--- config.mk ---
export PLATFORM = asap7
export DESIGN_NAME = ram_port_arbiter
export DESIGN_NICKNAME = d
export VERILOG_FILES = /design/src/rtl/ram_arb_pkg.sv /design/src/rtl/rr_arbiter2.sv /design/src/rtl/ram_port_arbiter.sv
export SDC_FILE = /design/constraint.sdc
export NUM_CORES = 1
export LEC_CHECK = 0
export ABC_CLOCK_PERIOD_IN_PS = 295
export BUFFER_PORTS_ARGS = -buffer_cell BUFx4_ASAP7_75t_R
export CAP_MARGIN = 0
export CORE_MARGIN = 1
export CORE_UTILIZATION = 30
export CORNER = TC
export DETAILED_ROUTE_END_ITERATION = 8
export PLACE_DENSITY = 0.56
export SLEW_MARGIN = 0
export SYNTH_ARGS = -nofsm -noshare
export SYNTH_HDL_FRONTEND = slang
export SYNTH_SLANG_ARGS = --single-unit
--- constraint.sdc ---
# times in ps, capacitances in fF
create_clock -name CLK -period 295 [get_ports CLK]
set_clock_uncertainty 15 [all_clocks]
set_input_delay 14.75 -clock CLK [delete_from_list [all_inputs] [get_ports CLK]]
set_output_delay 14.75 -clock CLK [all_outputs]
set_load 1 [all_outputs]
--- src/rtl/ram_arb_pkg.sv ---
// Shared definitions for the two-port RAM arbiter: FSM states, requester ids, defaults.
// Latency: none (declarations only).
// Backpressure: none (declarations only).
package ram_arb_pkg;

   typedef enum logic [1:0] {
      ST_IDLE   = 2'd0,
      ST_ACCESS = 2'd1,
      ST_DONE   = 2'd2
   } state_t;

   localparam logic REQ_A = 1'b0;
   localparam logic REQ_B = 1'b1;

   localparam int DEF_DATA_W     = 16;
   localparam int DEF_ADDR_W     = 16;
   localparam int DEF_DEPTH      = 1024;
   localparam int DEF_ACCESS_CYC = 1;

endpackage

--- src/rtl/rr_arbiter2.sv ---
// Two-way round-robin picker; ptr names the requester favoured on a tie.
// Latency: purely combinational.
// Backpressure: none; the parent only samples the grant while idle.
module rr_arbiter2
   import ram_arb_pkg::*;
(
   input  logic req_a,
   input  logic req_b,
   input  logic ptr,
   output logic gnt_vld,
   output logic gnt_id
);

   // Pick the lone requester, or the favoured one when both ask.
   always_comb begin
      gnt_vld = req_a | req_b;
      gnt_id  = REQ_A;
      if (req_a && req_b) begin
         gnt_id = ptr;
      end else if (req_b) begin
         gnt_id = REQ_B;
      end
   end

endmodule

--- src/rtl/ram_port_arbiter.sv ---
// Shares one single-port RAM between requesters A and B with round-robin grants.
// Latency: ACK appears ACCESS_CYC+2 cycles after REQ is sampled idle; out-of-range in 2.
// Backpressure: REQ is held until ACK; a waiting requester stalls while the other is served.
module ram_port_arbiter
   import ram_arb_pkg::*;
#(
   parameter int DATA_W     = DEF_DATA_W,
   parameter int ADDR_W     = DEF_ADDR_W,
   parameter int DEPTH      = DEF_DEPTH,
   parameter int ACCESS_CYC = DEF_ACCESS_CYC
) (
   input  logic              CLK,
   input  logic              RST_N,
   input  logic              A_REQ,
   input  logic              A_WE,
   input  logic [ADDR_W-1:0] A_ADDR,
   input  logic [DATA_W-1:0] A_WDATA,
   output logic              A_ACK,
   output logic              A_ERR,
   output logic [DATA_W-1:0] A_RDATA,
   input  logic              B_REQ,
   input  logic              B_WE,
   input  logic [ADDR_W-1:0] B_ADDR,
   input  logic [DATA_W-1:0] B_WDATA,
   output logic              B_ACK,
   output logic              B_ERR,
   output logic [DATA_W-1:0] B_RDATA,
   output logic              RAM_CS,
   output logic              RAM_RD,
   output logic              RAM_WR,
   output logic [ADDR_W-1:0] RAM_ADDR,
   output logic [DATA_W-1:0] RAM_DIN,
   input  logic [DATA_W-1:0] RAM_DOUT,
   output logic              BUSY
);

   // One extra bit so a DEPTH equal to 2**ADDR_W still compares correctly.
   localparam logic [ADDR_W:0] DEPTH_L  = (ADDR_W + 1)'(DEPTH);
   localparam logic [3:0]      CNT_INIT = 4'(ACCESS_CYC - 1);

   state_t              state_q, state_d;
   logic [3:0]          cnt_q, cnt_d;
   logic                ptr_q, ptr_d;
   logic                win_q, win_d;
   logic                we_q, we_d;
   logic                err_q, err_d;
   logic                ram_cs_q, ram_cs_d;
   logic                ram_rd_q, ram_rd_d;
   logic                ram_wr_q, ram_wr_d;
   logic [ADDR_W-1:0]   ram_addr_q, ram_addr_d;
   logic [DATA_W-1:0]   ram_din_q, ram_din_d;
   logic                a_ack_q, a_ack_d;
   logic                a_err_q, a_err_d;
   logic [DATA_W-1:0]   a_rdata_q, a_rdata_d;
   logic                b_ack_q, b_ack_d;
   logic                b_err_q, b_err_d;
   logic [DATA_W-1:0]   b_rdata_q, b_rdata_d;
   logic                busy_q, busy_d;

   logic                gnt_vld;
   logic                gnt_id;
   logic                cmd_we;
   logic [ADDR_W-1:0]   cmd_addr;
   logic [DATA_W-1:0]   cmd_wdata;
   logic                cmd_in_range;

   rr_arbiter2 u_rr (
      .req_a   (A_REQ),
      .req_b   (B_REQ),
      .ptr     (ptr_q),
      .gnt_vld (gnt_vld),
      .gnt_id  (gnt_id)
   );

   // Steer the candidate winner's command and range-check its address.
   always_comb begin
      cmd_we       = (gnt_id == REQ_B) ? B_WE    : A_WE;
      cmd_addr     = (gnt_id == REQ_B) ? B_ADDR  : A_ADDR;
      cmd_wdata    = (gnt_id == REQ_B) ? B_WDATA : A_WDATA;
      cmd_in_range = ({1'b0, cmd_addr} < DEPTH_L);
   end

   // Next-state and next-output logic; every output is a flop loaded from here.
   always_comb begin
      state_d    = state_q;
      cnt_d      = cnt_q;
      ptr_d      = ptr_q;
      win_d      = win_q;
      we_d       = we_q;
      err_d      = err_q;
      ram_cs_d   = ram_cs_q;
      ram_rd_d   = ram_rd_q;
      ram_wr_d   = ram_wr_q;
      ram_addr_d = ram_addr_q;
      ram_din_d  = ram_din_q;
      a_ack_d    = 1'b0;
      a_err_d    = 1'b0;
      a_rdata_d  = a_rdata_q;
      b_ack_d    = 1'b0;
      b_err_d    = 1'b0;
      b_rdata_d  = b_rdata_q;

      unique case (state_q)
         ST_IDLE: begin
            if (gnt_vld) begin
               win_d = gnt_id;
               we_d  = cmd_we;
               cnt_d = CNT_INIT;
               if (cmd_in_range) begin
                  // Strobes rise together with the ACCESS state.
                  err_d      = 1'b0;
                  state_d    = ST_ACCESS;
                  ram_cs_d   = 1'b1;
                  ram_wr_d   = cmd_we;
                  ram_rd_d   = !cmd_we;
                  ram_addr_d = cmd_addr;
                  ram_din_d  = cmd_wdata;
               end else begin
                  // Bad address: skip the RAM entirely and report.
                  err_d   = 1'b1;
                  state_d = ST_DONE;
               end
            end
         end

         ST_ACCESS: begin
            if (cnt_q == 4'd0) begin
               if (!we_q) begin
                  if (win_q == REQ_B) begin
                     b_rdata_d = RAM_DOUT;
                  end else begin
                     a_rdata_d = RAM_DOUT;
                  end
               end
               state_d  = ST_DONE;
               ram_cs_d = 1'b0;
               ram_rd_d = 1'b0;
               ram_wr_d = 1'b0;
            end else begin
               cnt_d = cnt_q - 4'd1;
            end
         end

         ST_DONE: begin
            if (win_q == REQ_B) begin
               b_ack_d = 1'b1;
               b_err_d = err_q;
               if (err_q && !we_q) begin
                  b_rdata_d = '0;
               end
            end else begin
               a_ack_d = 1'b1;
               a_err_d = err_q;
               if (err_q && !we_q) begin
                  a_rdata_d = '0;
               end
            end
            ptr_d   = ~win_q;
            state_d = ST_IDLE;
         end

         default: begin
            state_d = ST_IDLE;
         end
      endcase
   end

   // Registered busy mirrors the state being entered.
   always_comb begin
      busy_d = (state_d != ST_IDLE);
   end

   // Single state register; reset drops the strobes and discards any command.
   always_ff @(posedge CLK or negedge RST_N) begin
      if (!RST_N) begin
         state_q    <= ST_IDLE;
         cnt_q      <= 4'd0;
         ptr_q      <= REQ_A;
         win_q      <= REQ_A;
         we_q       <= 1'b0;
         err_q      <= 1'b0;
         ram_cs_q   <= 1'b0;
         ram_rd_q   <= 1'b0;
         ram_wr_q   <= 1'b0;
         ram_addr_q <= '0;
         ram_din_q  <= '0;
         a_ack_q    <= 1'b0;
         a_err_q    <= 1'b0;
         a_rdata_q  <= '0;
         b_ack_q    <= 1'b0;
         b_err_q    <= 1'b0;
         b_rdata_q  <= '0;
         busy_q     <= 1'b0;
      end else begin
         state_q    <= state_d;
         cnt_q      <= cnt_d;
         ptr_q      <= ptr_d;
         win_q      <= win_d;
         we_q       <= we_d;
         err_q      <= err_d;
         ram_cs_q   <= ram_cs_d;
         ram_rd_q   <= ram_rd_d;
         ram_wr_q   <= ram_wr_d;
         ram_addr_q <= ram_addr_d;
         ram_din_q  <= ram_din_d;
         a_ack_q    <= a_ack_d;
         a_err_q    <= a_err_d;
         a_rdata_q  <= a_rdata_d;
         b_ack_q    <= b_ack_d;
         b_err_q    <= b_err_d;
         b_rdata_q  <= b_rdata_d;
         busy_q     <= busy_d;
      end
   end

   assign A_ACK    = a_ack_q;
   assign A_ERR    = a_err_q;
   assign A_RDATA  = a_rdata_q;
   assign B_ACK    = b_ack_q;
   assign B_ERR    = b_err_q;
   assign B_RDATA  = b_rdata_q;
   assign RAM_CS   = ram_cs_q;
   assign RAM_RD   = ram_rd_q;
   assign RAM_WR   = ram_wr_q;
   assign RAM_ADDR = ram_addr_q;
   assign RAM_DIN  = ram_din_q;
   assign BUSY     = busy_q;

endmodule

==> flow_metrics.env <==
export IMPL_status="complete, no violations"
export IMPL_reg2regPathDepth=6
export IMPL_track_usage_pct=7.55
export IMPL_initial_core_util_pct=30.7
export IMPL_die_h_um=16.6
export IMPL_core_um2=208
export IMPL_rsz0062_at_grt="no"
export IMPL_avgViaCountPerCell=6.28
export IMPL_netlist_area_um2=63.7
export IMPL_cp_endpoint="RAM_DIN[8]$_DFFE_PN0P_"
export IMPL_instances_no_fill=900
export IMPL_remaining_drc_errors=0
export IMPL_vias=5654
export IMPL_finish_utilization_pct=45.9
export IMPL_dr_pass1_iters=4
export IMPL_io_pins=158
export IMPL_cp_max_fo=26
export IMPL_htreeDepth=3
export IMPL_top_layer_used="M5"
export IMPL_syn_to_final_growth_pct=49.6
export IMPL_grt_first_pass_wirelength_mm=2.73
export IMPL_antenna_cells=0
export IMPL_grt_pass1_vias=5450
export IMPL_rows=53
export IMPL_syn_area_per_cell_um2=0.144
export IMPL_worst_ep_required_time_ps=328
export IMPL_root_buffer="BUFx4"
export IMPL_crit_type="reg -> reg"
export IMPL_worst_ir_drop_vdd_mv=2.75
export IMPL_tns_ps=0
export IMPL_cts_setup_buffers=0
export IMPL_finalSetupViolCount=0
export IMPL_drtIter0Drc=143
export IMPL_numCtsBuffers=9
export IMPL_crit_start="ptr_q$_DFFE_PN0P_"
export IMPL_grt_max_degree=83
export IMPL_cp_start_kind="register"
export IMPL_design_die_area_um2=275
export IMPL_cts_sinks=82
export IMPL_ys_seq_elements=82
export IMPL_p_total_mw=0.852
export IMPL_dpl_hpwl_mm=1.21
export IMPL_p_leak_nw=78.8
export IMPL_clock_path_buffers=2
export IMPL_grt_remaining_overflow=0
export IMPL_wl_m3_um=755
export IMPL_port_buffers=157
export IMPL_final_nets=875
export IMPL_fin_crit_sh_pct=96.8
export IMPL_path_clk_slew_ps=27
export IMPL_m2Wirelength_um=681
export IMPL_ant_nets=0
export IMPL_syn_inst=442
export IMPL_period_minus_slack_ps=286
export IMPL_end_kind="register"
export IMPL_critPathArrivalTime_ps=318
export IMPL_ys_warnings_count=1
export IMPL_maxCapViolations=0
export IMPL_hp_class="in -> reg"
export IMPL_timing_fmax_ghz=3.50
export IMPL_dp_cells=763
export IMPL_yosysSeqAreaShare_pct=48.8
export IMPL_worst_pin_slew_ps=158
export IMPL_r2r_start="ptr_q$_DFFE_PN0P_"
export IMPL_cts_hold_buf=121
export IMPL_r2r_setup_slack_ps=9
export IMPL_routed_wl_mm=1.70
export IMPL_layout_drive_gt1_share_pct=49.1
export IMPL_avgRoutedWirePerCell_um=1.89
export IMPL_slew_violations=0
export IMPL_tritoncts="done"
export IMPL_p_per_area_nw_per_um2=8940
export IMPL_synth_cell_types=31
export IMPL_route_m4_wl_um=210
export IMPL_gp_congestion=0.563
export IMPL_slew_limit_headroom_pct=50.6
export IMPL_clk_latency_ps=65
export IMPL_hold_violations=0
export IMPL_die_x_um=16.6
export IMPL_rr_endpoint="RAM_DIN[8]$_DFFE_PN0P_"
==> layout make-up <==
cell class	count	area (um2)
Inverter	83	3.63
Tap cell	106	3.09
Clock buffer	12	1.50
Sequential cell	82	31.1
Tie cell	82	3.59
Clock inverter	4	0.379
Timing Repair Buffer	297	27.0
Fill cell	1046	113
Multi-Input combinational cell	234	25.0
==> layout by cell type (no fill, tap or decap), types with 6 or more instances in the layout <==
| cell | instances |
|---|---|
| AND5x1 | 32 |
| BUFx3 | 12 |
| AO221x2 | 7 |
| AND2x2 | 14 |
| BUFx6f | 7 |
| AND3x1 | 31 |
| NAND2x1 | 6 |
| DFFASRHQNx1 | 82 |
| TIEHIx1 | 82 |
| AO221x1 | 20 |
| OA21x2 | 30 |
| BUFx4 | 166 |
| INVx1 | 83 |
| BUFx2 | 120 |
| AO21x2 | 13 |
| AO21x1 | 51 |
==> Yosys cell counts <==
master	instances	area share, %
AND3x1	31	4.3
AO211x2	3	1.1
BUFx3	5	0.69
AO221x2	7	1.8
OR2x2	3	0.41
OA211x2	2	0.37
AO221x1	20	4.6
NOR2x1	3	0.41
DFFASRHQNx1	82	49
INVx1	83	5.7
AO222x2	2	0.55
AO21x1	51	7.0
AND5x1	32	5.9
NOR3x1	1	0.25
AOI21x1	3	0.55
OR3x2	1	0.16
NAND2x1	6	0.82
BUFx2	26	3.0
AO32x1	2	0.37
OAI21x1	1	0.18
BUFx6f	11	2.5
AO21x2	13	2.1
AND2x2	14	1.9
AO31x2	1	0.37
TIEHIx1	1	0.069
AND4x1	1	0.16
OR4x1	3	0.48
NAND3x1	2	0.50
OA21x2	30	4.8
OR3x1	1	0.14
AND4x2	1	0.18
==> per-stage QoR <==
step	hold slack [ps]	setup WS (ps)	cell area [um2]
6_report	2.81	9.47	95.3
5_1_grt	1.33	0.442	95.3
3_3_place_gp	43.2	27.8	84.5
3_5_place_dp	43.4	23.9	84.5
2_1_floorplan	-21.4	26.3	67.3
4_1_cts	1.24	11.9	95.3
==> critical path: stages (launching register included) <==
cell and delay [ps]:
DFFASRHQNx1 76, NAND2x1 34, BUFx3 44, AND3x1 33, AO21x1 17, BUFx2 18, OA21x2 19
==> routing by layer <==
metal | track usage [%] | up-vias
M2 | 17.7 | 3038
M5 | 1.97 | 0
M3 | 13.7 | 394
M1 | - | 2162
M4 | 3.97 | 60
M6 | 0 | 0
M7 | 0 | -
==> flip-flops by register name (all words and copies together), names as in the netlist, 2 cells and up <==
name / count
state_q: 2
A_RDATA: 16
RAM_DIN: 16
cnt_q: 4
RAM_ADDR: 16
B_RDATA: 16
==> how the worst min path moves through the flow <==
stage / startpoint / end / slack [ps] / cells after the start
floorplan: RST_N / A_ACK$_DFF_PN0_ / -21 / 0
global placement: A_WE / we_q$_DFFE_PN0P_ / 43 / 3
detailed placement: cnt_q[3]$_DFFE_PN0P_ / cnt_q[3]$_DFFE_PN0P_ / 43 / 1
CTS: A_REQ / we_q$_DFFE_PN0P_ / 1 / 4
global route: A_REQ / we_q$_DFFE_PN0P_ / 1 / 4
finish: A_REQ / we_q$_DFFE_PN0P_ / 3 / 4
==> cells by family after synthesis <==
group / share of synthesized area (%)
DFF: 48.8
AOI/OAI and AO/OA: 23.7
and+or+nand+nor: 15.6
other: 0.0686
buffers and inverters: 11.9
==> where the power goes <==
| group | internal [mW] | switching, mW | total, mW |
|---|---|---|---|
| clock network | 0.102 | 0.121 | 0.223 |
| logic | 0.197 | 0.147 | 0.343 |
| registers | 0.270 | 0.0150 | 0.285 |
| total | 0.569 | 0.283 | 0.852 |
No activity file was read; power rests on OpenSTA's default activity.
